===== src/rtl/apb_uart_tx.sv =====
`default_nettype none
// ============================================================================
// Module   : apb_uart_tx
// Brief    : APB completer that queues bytes in a TX FIFO and sends them as
//            8N1 UART frames (8E1 when APB_UART_TX_PARITY_EN is defined).
// Revision : 1.0
// ============================================================================
module apb_uart_tx #(
    parameter int CLKS_PER_BIT = 10416,
    parameter int FIFO_DEPTH   = 8,
    parameter int TIMEOUT      = 16
) (
    input  logic        pclk,
    input  logic        Reset,
    input  logic        psel,
    input  logic        penable,
    input  logic        pwrite,
    input  logic [4:0]  paddr,
    input  logic [31:0] pwdata,
    output logic [31:0] prdata,
    output logic        pready,
    output logic        pslverr,
    output logic        tx,
    output logic        tx_busy
);
    localparam int c_AW = $clog2(FIFO_DEPTH);
    localparam int c_CW = $clog2(FIFO_DEPTH + 1);
    localparam int c_BW = (CLKS_PER_BIT > 1) ? $clog2(CLKS_PER_BIT) : 1;
    localparam int c_WW = (TIMEOUT > 1) ? $clog2(TIMEOUT) : 1;
    localparam logic [4:0] c_ADDR_DATA   = 5'h00;
    localparam logic [4:0] c_ADDR_STATUS = 5'h01;

    typedef enum logic [2:0] {
        S_IDLE   = 3'd0,
        S_START  = 3'd1,
        S_DATA   = 3'd2,
        S_PARITY = 3'd3,
        S_STOP   = 3'd4
    } state_t;

    logic [7:0]      r_mem [FIFO_DEPTH];
    logic [c_AW-1:0] r_wr_ptr, r_rd_ptr;
    logic [c_CW-1:0] r_count;
    logic [c_WW-1:0] r_wait;
    logic            w_full, w_empty, w_push, w_pop, w_stall, w_timeout;
    logic            w_access;
    logic            w_unused;

    state_t          r_state, w_state_n;
    logic [c_BW-1:0] r_baud, w_baud_n;
    logic [2:0]      r_bit, w_bit_n;
    logic [7:0]      r_data, w_data_n;
    logic            r_tx, w_tx_n, w_baud_last;

    assign w_unused  = ^pwdata[31:8];
    assign w_full    = (r_count == c_CW'(FIFO_DEPTH));
    assign w_empty   = (r_count == '0);
    assign w_access  = psel & penable;
    assign w_timeout = (r_wait == c_WW'(TIMEOUT - 1));
    assign tx        = r_tx;
    assign tx_busy   = (r_state != S_IDLE);

    // Full is judged on the registered count, so a same-cycle pop never un-stalls a push.
    always_comb begin
        pready  = 1'b0;
        pslverr = 1'b0;
        prdata  = '0;
        w_push  = 1'b0;
        w_stall = 1'b0;
        if (w_access) begin
            if (paddr == c_ADDR_DATA) begin
                if (!pwrite) begin
                    pready = 1'b1;
                end else if (!w_full) begin
                    pready = 1'b1;
                    w_push = 1'b1;
                end else if (w_timeout) begin
                    pready  = 1'b1;
                    pslverr = 1'b1;
                end else begin
                    w_stall = 1'b1;
                end
            end else if (paddr == c_ADDR_STATUS) begin
                pready = 1'b1;
                if (!pwrite) begin
                    prdata = {25'd0, tx_busy, w_full, w_empty, 4'(r_count)};
                end
            end else begin
                pready  = 1'b1;
                pslverr = 1'b1;
            end
        end
    end

    always_ff @(posedge pclk) begin
        if (Reset || !psel || (w_access && pready)) begin
            r_wait <= '0;
        end else if (w_stall) begin
            r_wait <= r_wait + c_WW'(1);
        end
    end

    always_ff @(posedge pclk) begin
        if (w_push) begin
            r_mem[r_wr_ptr] <= pwdata[7:0];
        end
    end

    always_ff @(posedge pclk) begin
        if (Reset) begin
            r_wr_ptr <= '0;
            r_rd_ptr <= '0;
            r_count  <= '0;
        end else begin
            if (w_push) r_wr_ptr <= r_wr_ptr + c_AW'(1);
            if (w_pop)  r_rd_ptr <= r_rd_ptr + c_AW'(1);
            if (w_push && !w_pop) begin
                r_count <= r_count + c_CW'(1);
            end else if (!w_push && w_pop) begin
                r_count <= r_count - c_CW'(1);
            end
        end
    end

    assign w_baud_last = (r_baud == c_BW'(CLKS_PER_BIT - 1));

    // tx is registered from the next state so the line changes on the same edge as the FSM.
    always_comb begin
        w_state_n = r_state;
        w_baud_n  = r_baud + c_BW'(1);
        w_bit_n   = r_bit;
        w_data_n  = r_data;
        w_pop     = 1'b0;
        w_tx_n    = 1'b1;
        case (r_state)
            S_IDLE: begin
                w_baud_n = '0;
                if (!w_empty) begin
                    w_pop     = 1'b1;
                    w_data_n  = r_mem[r_rd_ptr];
                    w_state_n = S_START;
                end
            end
            S_START: begin
                if (w_baud_last) begin
                    w_baud_n  = '0;
                    w_bit_n   = 3'd0;
                    w_state_n = S_DATA;
                end
            end
            S_DATA: begin
                if (w_baud_last) begin
                    w_baud_n = '0;
                    w_bit_n  = r_bit + 3'd1;
                    if (r_bit == 3'd7) begin
`ifdef APB_UART_TX_PARITY_EN
                        w_state_n = S_PARITY;
`else
                        w_state_n = S_STOP;
`endif
                    end
                end
            end
            S_PARITY: begin
                if (w_baud_last) begin
                    w_baud_n  = '0;
                    w_state_n = S_STOP;
                end
            end
            S_STOP: begin
                if (w_baud_last) begin
                    w_baud_n  = '0;
                    w_state_n = S_IDLE;
                end
            end
            default: begin
                w_baud_n  = '0;
                w_state_n = S_IDLE;
            end
        endcase
        case (w_state_n)
            S_START:  w_tx_n = 1'b0;
            S_DATA:   w_tx_n = w_data_n[w_bit_n];
            S_PARITY: w_tx_n = ^w_data_n;
            default:  w_tx_n = 1'b1;
        endcase
    end

    always_ff @(posedge pclk) begin
        if (Reset) begin
            r_state <= S_IDLE;
            r_baud  <= '0;
            r_bit   <= '0;
            r_data  <= '0;
            r_tx    <= 1'b1;
        end else begin
            r_state <= w_state_n;
            r_baud  <= w_baud_n;
            r_bit   <= w_bit_n;
            r_data  <= w_data_n;
            r_tx    <= w_tx_n;
        end
    end
endmodule
`default_nettype wire


===== config.mk =====
export PLATFORM = ihp-sg13g2
export DESIGN_NAME = apb_uart_tx
export DESIGN_NICKNAME = d
export VERILOG_FILES = /design/src/rtl/apb_uart_tx.sv
export SDC_FILE = /design/constraint.sdc
export NUM_CORES = 1
export LEC_CHECK = 0
export BUFFER_PORTS_ARGS = -buffer_cell sg13g2_buf_4
export CAP_MARGIN = 15
export CORE_ASPECT_RATIO = 0.75
export CORE_MARGIN = 30
export CORE_UTILIZATION = 45
export CTS_CLUSTER_DIAMETER = 40
export DETAILED_ROUTE_END_ITERATION = 16
export GPL_TIMING_DRIVEN = 0
export PLACE_DENSITY = 0.7
export SYNTH_ARGS = -nofsm -noshare
export SYNTH_HDL_FRONTEND = slang
export SYNTH_SLANG_ARGS = --single-unit

===== constraint.sdc =====
create_clock -name pclk -period 1.5 [get_ports pclk]
set_input_delay 0.075 -clock pclk [delete_from_list [all_inputs] [get_ports pclk]]
set_output_delay 0.075 -clock pclk [all_outputs]
set_load 0.05 [all_outputs]

==> metrics.yaml, run 1 <==
h-tree-depth: 4
io_buffer_count: 19
syn_inst: 489
drc_errors: 0
synth_flop_cell: "dfrbpq_1"
vias_per_cell: 5.32
drv_cap: 0
rsz0062_at_grt: "yes"
netlist_top_cells_count: "110 x dfrbpq_1, 70 x mux2_1, 50 x nor2_1"
min-delay-path-class: "in2reg"
dp_hpwl_mm: 13.3
diodes: 0
whs_ns: 0.0604
cpPeakStageDelay_ns: 0.17
synth_top_area_share: 0.520
grt_pass1_wl_mm: 27.3
start_kind: "flop"
yosysUniqueCellTypes: 40
clkLatencyLatePin_ns: 0.30
ant_nets: 0
cp_cell_sequence: "buf_4, buf_8, buf_8, mux4_1, mux2_1, mux2_2, xnor2_1, xnor2_1, xnor2_1, nand4_1, nand3_1"
synth_area_sq_um: 10400
fin_crit_ns: 1.63
grt_overflow_total: 0
grt_pass1_vias: 4050
hold_viol: 0
clockBufferDepth: 2
placed_cell_area_sq_um: 11700
nFillCells: 1147
tightest_slew_ns: 0.321
worstPathArrival_ns: 1.80
min_period_over_period: 1.09
grt_max_degree: 17
routabilityCongestion: 0.523
nets: 727
ios: 78
clock_sinks: 110
fp.dieH_um: 191
fin_skew_ns: 0.00602
hold_depth: 4
cp.required_ns: 1.67
core_sq_um: 22500
ys_seq_area_frac: 0.520
clk_pin_slew_ns: 0.03
tap_cells: 0
cp_max_fo: 8
yosys-top-cells-area: "dfrbpq_1 52%, mux2_1 12%, mux4_1 6.6%"
cts_inserted_buffers: 17
yosysMostFrequentCell: "dfrbpq_1"
worst_path_max_delay_cell: "dfrbpq_1"
rr_worst_depth: 11
num_rows: 34
maxSlewHeadroom: 0.872
synth_top_cell_by_area: "dfrbpq_1"
violations: "fanout limit, setup timing"
vias: 3641
cts_tree: "built"
antenna_found_initial: 0
synth_area_per_cell_sq_um: 21.2
power.leakage_nw: 693
design_area_sq_um: 12700
setup_viol: 9
yosysWarningCount: 1
maxSlewViolCount: 0
dieArea_sq_um: 45000
drt_wl_total_mm: 17.5
crit_type: "reg2reg"
critPathMostFrequentCell: "xnor2_1"
seq_area_sq_um: 5400
die_width_um: 235
multiInputGateArea_sq_um: 4230
ir_drop_mv: 11.6
powerDensity_nw_per_um2: 647
drive_gt1_frac: 0.143
drtIter0Drc: 179
grt_use_total: 0.0533
area_growth_pct: 22.9
drv_fanout: 1
end_kind: "flop"
initial_core_util: 0.462
drtPass1Iterations: 4
ys_ff_latch: 110
wl_per_cell_um: 25.5
fin_ws_ns: -0.130
cts_root_buffer: "buf_8"
max_freq_mhz: 614
outcome: "finished, violations left"
==> kinds of logic (layout without fill, tap and decap cells) <==
group / Yosys count / in the layout / share of synthesized area
multiplexers: 99 / 99 / 0.210
flip-flops: 110 / 110 / 0.520
XOR/XNOR: 33 / 33 / 0.0462
other: 2 / 135 / 0.00140
buffers and inverters: 77 / 140 / 0.0732
AND/OR/NAND/NOR: 151 / 151 / 0.133
AO/OA/AOI/OAI: 17 / 17 / 0.0161
==> cells in the final DEF, fill, tap and decap left out, types with 15 or more instances in the layout <==
cell type,count
buf_16,19
dfrbpq_1,106
nand2_1,17
mux2_1,70
nor2_1,47
buf_4,25
mux4_1,18
xor2_1,15
tiehi,110
buf_1,60
tielo,25
nand3_1,17
xnor2_1,18
==> power by group <==
group	total [W]	switching [W]	internal (W)
Clock	0.00241	0.000807	0.00160
Combinational	0.00156	0.000704	0.000860
Sequential	0.00427	0.0000765	0.00419
Total	0.00824	0.00159	0.00665
==> final cells by class <==
| cell class | count | share of cell area |
|---|---|---|
| Buffer | 64 | 0.0567 |
| Clock buffer | 17 | 0.0588 |
| Timing Repair Buffer | 46 | 0.0466 |
| Sequential cell | 110 | 0.424 |
| Tie cell | 135 | 0.0769 |
| Clock inverter | 2 | 0.000855 |
| Multi-Input combinational cell | 300 | 0.332 |
| Inverter | 11 | 0.00470 |
==> worst max-delay path, delay by kind of cell (launching register included) <==
kind,cells,cell delay (ns)
buf+inv,3,0.31
mux,3,0.45
flops,1,0.17
simple gates,2,0.21
xor+xnor,3,0.36
==> per-stage QoR <==
step / TNS (ns) / std cells / worst slack, ns / total power, W / util
2_1_floorplan: 0 / 622 / 0.0164 / 0.00546 / -
3_3_place_gp: -0.193 / 641 / -0.193 / 0.00568 / 0.517
3_5_place_dp: -1.53 / 651 / -0.573 / 0.00575 / 0.520
4_1_cts: -0.271 / 681 / -0.141 / 0.00825 / 0.565
5_1_grt: -1.13 / 685 / -0.258 / 0.00850 / 0.567
6_report: -0.296 / 685 / -0.130 / 0.00824 / 0.567
==> path summary, 6_finish.rpt <==
check | from | end | slack (ns)
setup / recovery | flop | tx$_SDFF_PP1_ | -0.13
hold / removal | psel | r_wait[3]$_SDFFE_PP0P_ | 0.06
setup reg to reg | flop | tx$_SDFF_PP1_ | -0.13
hold reg to reg | r_wait[2]$_SDFFE_PP0P_ | r_wait[2]$_SDFFE_PP0P_ | 0.30
==> what timing repair did <==
action                                  CTS  global route
hold endpoints to repair                  2             0
hold buffers                              1             0
endpoints found under the setup margin   14            42
pin swaps                                 9            11
gates resized for setup                  21             8
cloned                                    0             0
setup buffers                            11             5
==> metal layers <==
metal | track usage | vias up | wire length [um]
Metal2 | 0.124 | 1607 | 9390
Metal5 | 0 | - | 0
Metal4 | 0.000584 | 0 | 203
Metal3 | 0.0914 | 37 | 7900
Metal1 | - | 1997 | -
==> state kept, by name, summed over array words and instances (netlist names), named ones only <==
| register | cells |
|---|---|
| r_wr_ptr | 3 |
| r_state | 3 |
| r_data | 8 |
| r_wait | 4 |
| r_baud | 14 |
| r_bit | 3 |
| r_count | 4 |
| r_rd_ptr | 3 |
| r_mem | 64 |
| tx | 1 |
Power figures use the tool's default switching activity.
==> run 2: changes to the inputs <==
--- a/config.mk
+++ b/config.mk
@@ -5,9 +5,9 @@
 export SDC_FILE = /design/constraint.sdc
 export NUM_CORES = 1
 export LEC_CHECK = 0
-export BUFFER_PORTS_ARGS = -buffer_cell sg13g2_buf_4
+export BUFFER_PORTS_ARGS = -buffer_cell sg13g2_buf_1
 export CAP_MARGIN = 15
-export CORE_ASPECT_RATIO = 0.75
+export CORE_ASPECT_RATIO = 0.6
 export CORE_MARGIN = 30
 export CORE_UTILIZATION = 45
 export CTS_CLUSTER_DIAMETER = 40
==> run 2 against run 1 <==
Highest routed layer unchanged. Sequential share of layout area rose by 0.38 points. Power rose by 0.74%. The flow still finishes with violations (fanout limit, setup timing). First-iteration DRC count fell by 13%. Clock skew fell by 0.0018 ns. Clock power barely moved. Critical endpoint unchanged. Count of clock-buffer cells in the layout did not move. Combinational power barely moved. Non-clock buffer count fell by 2. Global-route usage rose by 0.078 points. Worst hold slack improved by 0.0087 ns. Maximum frequency rose by 2.3%.
==> metrics.yaml, run 2 (synthesis results as in run 1) <==
outcome: "finished, violations left"
violations: "fanout limit, setup timing"
dr_wl_metal4_um: 206
ir_drop_mv: 20.7
timing.setup.tns_ns: -0.0936
drtIter0Drc: 156
num_rows: 31
grt_overflow_total: 0
crit_type: "reg2reg"
cp_max_fo: 7
final_util: 0.552
layout_commonest_cell: "tiehi"
top_regs: "r_mem x64, r_baud x14, r_data x8"
diodes: 0
cp.required_ns: 1.67
hold_end: "r_mem[5][3]$_DFFE_PP_"
dieArea_sq_um: 45400
io_buffer_count: 19
initial_core_util: 0.453
design_area_sq_um: 12600
grt_pass1_wl_mm: 27.7
clk_pin_slew_ns: 0.03
drive_gt1_frac: 0.126
route.metal3.wl_mm: 8.07
drv_cap: 0
min-delay-path-class: "in2reg"
multiInputGateArea_sq_um: 4230
antenna_found_initial: 0
cpPeakStageDelay_ns: 0.22
maxSlewViolCount: 0
grt_use_total: 0.0541
seq_area_sq_um: 5400
rsz0062_at_grt: "yes"
h-tree-depth: 4
dp_hpwl_mm: 14.0
min_period_over_period: 1.06
combinationalPowerShare: 0.192
power.leakage_nw: 722
vias: 3630
cp_cell_sequence: "buf_8, buf_16, buf_16, mux4_1, mux2_1, mux2_2, xnor2_1, xnor2_1, xnor2_1, nand4_1, nand3_1"
end_kind: "flop"
fin_ws_ns: -0.0936
worst-r2r-setup-slack_ns: -0.09
drv_fanout: 1
placed_cell_area_sq_um: 11500
hold_viol: 0
netSwitchingPower_w: 0.00162
setup_viol: 1
die_width_um: 256
min_from: "pwdata[3]"
powerDensity_nw_per_um2: 657
drc_errors: 0
nFillCells: 1206
tightest_slew_ns: 0.309
worstReg2RegEnd: "tx$_SDFF_PP1_"
nets: 725
clock_sinks: 110
largest_reg_flops: 64
critPathMostFrequentCell: "xnor2_1"
drt_wl_total_mm: 18.0
drtPass1Iterations: 4
cts_tree: "built"
final_cell_mix: "110 x tiehi, 104 x dfrbpq_1, 73 x buf_1"
area_growth_pct: 21.9
worst_path_max_delay_cell: "mux4_1"
clkLatencyLatePin_ns: 0.30
top_register: "r_mem"
grt_max_degree: 17
hold_depth: 2
tap_cells: 0
wl_metal2_mm: 9.76
cts_root_buffer: "buf_8"
vias_per_cell: 5.31
wl_per_cell_um: 26.4
fp.dieH_um: 178
power.total_w: 0.00830
maxSlewHeadroom: 0.877
p_int_w: 0.00668
cts_inserted_buffers: 17
rr_worst_depth: 11
routabilityCongestion: 0.484
clockBufferDepth: 2
worstPathArrival_ns: 1.77
core_sq_um: 22900
place_ws_ns: -0.600
ios: 78
clkPwrFrac: 0.293
p_seq_frac: 0.515
start_kind: "flop"
max_freq_mhz: 627
ant_nets: 0
swShare: 0.195
fin_skew_ns: 0.00419
fin_crit_ns: 1.59
grt_pass1_vias: 3929
run 2: area by class of cell:
cell class | count | share of cell area
flip-flops and latches | 110 | 0.427
multi-input cells | 300 | 0.335
tie cells | 135 | 0.0776
plain buffers | 65 | 0.0600
clock buffers | 17 | 0.0593
repair buffers | 43 | 0.0353
inverters | 11 | 0.00474
clock inverters | 2 | 0.000862
run 2: power by group through the flow:
stage / logic [W] / registers (W) / clock network (W)
3_5_place_dp: 0.00142 / 0.00430 / 0
2_1_floorplan: 0.00116 / 0.00430 / 0
3_3_place_gp: 0.00136 / 0.00430 / 0
4_1_cts: 0.00157 / 0.00427 / 0.00248
5_1_grt: 0.00170 / 0.00428 / 0.00258
6_report: 0.00159 / 0.00428 / 0.00243
run 2: repair_timing:
| item | CTS | global route |
|---|---|---|
| pin swaps | 9 | 6 |
| setup endpoints to repair | 16 | 61 |
| setup buffers | 8 | 5 |
| hold endpoints to repair | 2 | 0 |
| resized for setup | 30 | 8 |
| hold buffers | 1 | 0 |
run 2: through the flow:
| step | hold slack, ns | instances |
|---|---|---|
| finish | 0.0690 | 683 |
| global route | 0.0658 | 683 |
| CTS | 0.0473 | 678 |
| detailed placement | 0.200 | 651 |
| global placement | 0.219 | 641 |
| floorplan | 0.194 | 622 |
run 2: worst max path at each step:
stage,from,endpoint,cells after the start
after global placement,flop,tx$_SDFF_PP1_,10
after CTS,flop,tx$_SDFF_PP1_,11
after global routing,flop,tx$_SDFF_PP1_,11
final,flop,tx$_SDFF_PP1_,11
after floorplan,r_baud[1]$_SDFF_PP0_,tx$_SDFF_PP1_,10
after detailed placement,flop,tx$_SDFF_PP1_,11
run 2: critical path, delay by kind of cell (launching register included):
family        cells  cell delay (ns)
mux               3             0.53
xor+xnor          3             0.33
buf+inv           3             0.22
simple gates      2             0.21
flops             1             0.19
run 2: per-layer routing:
layer,up-vias,share of wire,global-route usage
Metal1,2004,-,-
Metal2,1583,0.54,0.132
Metal3,43,0.45,0.0887
Metal4,0,0.011,0
Metal5,-,0,0
==> run 3: changes to the inputs <==
--- a/config.mk
+++ b/config.mk
@@ -7,13 +7,13 @@
 export LEC_CHECK = 0
 export BUFFER_PORTS_ARGS = -buffer_cell sg13g2_buf_1
 export CAP_MARGIN = 15
-export CORE_ASPECT_RATIO = 0.6
+export CORE_ASPECT_RATIO = 1.2
 export CORE_MARGIN = 30
-export CORE_UTILIZATION = 45
+export CORE_UTILIZATION = 52
 export CTS_CLUSTER_DIAMETER = 40
 export DETAILED_ROUTE_END_ITERATION = 16
 export GPL_TIMING_DRIVEN = 0
-export PLACE_DENSITY = 0.7
+export PLACE_DENSITY = 0.8
 export SYNTH_ARGS = -nofsm -noshare
 export SYNTH_HDL_FRONTEND = slang
 export SYNTH_SLANG_ARGS = --single-unit
==> run 3 against run 2 <==
The run still ends with fanout limit, setup timing unresolved. Count of clock-buffer cells in the layout did not move. Routed wire length fell by 1.5%. Maximum frequency shrank 0.45%. Sequential power about the same. Register-to-register slack hardly changed. Non-clock buffer count increased by 16. Global-route usage increased by 0.61 points. Critical endpoint unchanged.
==> metrics.yaml, run 3 (synthesis results as in run 1) <==
fin_skew_ns: 0.00864
critPathLaunch: "r_baud[1]$_SDFF_PP0_"
drv_fanout: 1
power.total_w: 0.00835
fp.dieH_um: 215
swShare: 0.191
netSwitchingPower_w: 0.00159
ios: 78
grt_overflow_total: 0
num_rows: 40
largest_reg_flops: 64
core_sq_um: 19500
maxSlewViolCount: 0
io_buffer_count: 19
h-tree-depth: 4
ant_nets: 0
dp_hpwl_mm: 13.2
fin_ws_ns: -0.101
timing.setup.tns_ns: -0.128
tap_cells: 0
initial_core_util: 0.533
die_width_um: 189
clockBufferDepth: 2
vias: 3781
hold_viol: 0
drv_cap: 0
violations: "fanout limit, setup timing"
p_seq_frac: 0.510
crit_type: "reg2reg"
grt_pass1_wl_mm: 27.5
drc_errors: 0
wl_per_cell_um: 25.4
min_period_over_period: 1.07
clkLatencyLatePin_ns: 0.30
dieArea_sq_um: 40500
cp.required_ns: 1.67
grt_pass1_vias: 3981
min-delay-path-class: "in2reg"
drt_wl_total_mm: 17.8
power.leakage_nw: 509
critical_path.endpoint: "tx$_SDFF_PP1_"
vias_per_cell: 5.41
clkPwrFrac: 0.288
multiInputGateArea_sq_um: 4210
clock_sinks: 110
final_cell_mix: "110 x tiehi, 105 x dfrbpq_1, 87 x buf_1"
r2r-start: "r_baud[1]$_SDFF_PP0_"
p_int_w: 0.00676
nets: 741
route.metal3.wl_mm: 7.10
combinationalPowerShare: 0.202
layout_commonest_cell: "tiehi"
worst-r2r-setup-slack_ns: -0.10
antenna_found_initial: 0
placed_cells: 651
grt_max_degree: 17
tightest_slew_ns: 0.344
diodes: 0
nFillCells: 888
routabilityCongestion: 0.602
end_kind: "flop"
start_kind: "flop"
cts_tree: "built"
area_growth_pct: 22.8
final_cells: 699
wl_metal2_mm: 10.4
cts_inserted_buffers: 17
maxSlewHeadroom: 0.863
drtIter0Drc: 141
fin_crit_ns: 1.60
clk_pin_slew_ns: 0.03
top_register: "r_mem"
ir_drop_mv: 15.5
worstReg2RegEnd: "tx$_SDFF_PP1_"
seq_area_sq_um: 5400
dr_wl_metal4_um: 230
rsz0062_at_grt: "yes"
setup_viol: 2
cts_root_buffer: "buf_8"
top_regs: "r_mem x64, r_baud x14, r_data x8"
drtPass1Iterations: 4
worstPathArrival_ns: 1.77
powerDensity_nw_per_um2: 656
max_freq_mhz: 625
rr_worst_depth: 10
top_layer_used: "Metal4"
cp_max_fo: 8
drive_gt1_frac: 0.119
grt_use_total: 0.0601
outcome: "finished, violations left"
run 3: routing by layer:
metal / vias to the layer above / track usage
Metal3: 56 / 0.0870
Metal4: 0 / 0.000332
Metal5: - / 0
Metal1: 2032 / -
Metal2: 1693 / 0.163
run 3: how the worst min path moves through the flow:
stage               startpoint                      end  slack (ns)  cells past startpoint
floorplan                Reset    r_state[2]$_SDFF_PP0_        0.19                      2
global placement         Reset    r_state[2]$_SDFF_PP0_        0.21                      2
detailed placement       Reset  r_count[0]$_SDFFE_PP0P_        0.20                      2
CTS                  pwdata[3]    r_mem[7][3]$_DFFE_PP_        0.06                      2
global route         pwdata[3]    r_mem[7][3]$_DFFE_PP_        0.06                      2
finish               pwdata[1]    r_mem[7][1]$_DFFE_PP_        0.07                      2
run 3: worst max-delay path, cell delays in order, from the launching register on:
cell      delay, ns
dfrbpq_2       0.20
and4_1         0.17
buf_8          0.09
and3_2         0.15
a21oi_2        0.07
nor3_2         0.17
buf_2          0.13
mux4_1         0.22
mux2_2         0.14
nand2b_1       0.06
nand3_1        0.07
run 3: layout make-up:
type	count	area share
flip-flops and latches	110	0.424
multi-input cells	300	0.331
tie cells	135	0.0769
clock buffers	17	0.0588
plain buffers	63	0.0556
repair buffers	61	0.0482
inverters	11	0.00470
clock inverters	2	0.000855
run 3: power groups by stage:
stage | Combinational (W) | Sequential, W | Clock (W)
4_1_cts | 0.00156 | 0.00426 | 0.00244
2_1_floorplan | 0.00116 | 0.00430 | 0
5_1_grt | 0.00180 | 0.00428 | 0.00255
3_3_place_gp | 0.00134 | 0.00429 | 0
6_report | 0.00169 | 0.00426 | 0.00240
3_5_place_dp | 0.00140 | 0.00430 | 0
run 3: timing repair:
| item | in CTS | in global routing |
|---|---|---|
| resized for setup | 25 | 12 |
| hold buffers | 1 | 0 |
| endpoints found under the hold margin | 2 | 0 |
| setup buffers | 19 | 12 |
| pin swaps | 10 | 11 |
| setup endpoints to repair | 9 | 34 |
run 3: stage by stage:
step / hold slack (ns) / instance area [sq um] / utilization / setup WS [ns]
3_3_place_gp: 0.211 / 11500 / 0.590 / -0.114
2_1_floorplan: 0.194 / 11300 / - / 0.0164
3_5_place_dp: 0.200 / 11500 / 0.593 / -0.568
5_1_grt: 0.0601 / 12700 / 0.655 / -0.167
6_report: 0.0680 / 12700 / 0.655 / -0.101
4_1_cts: 0.0551 / 12600 / 0.648 / -0.0902
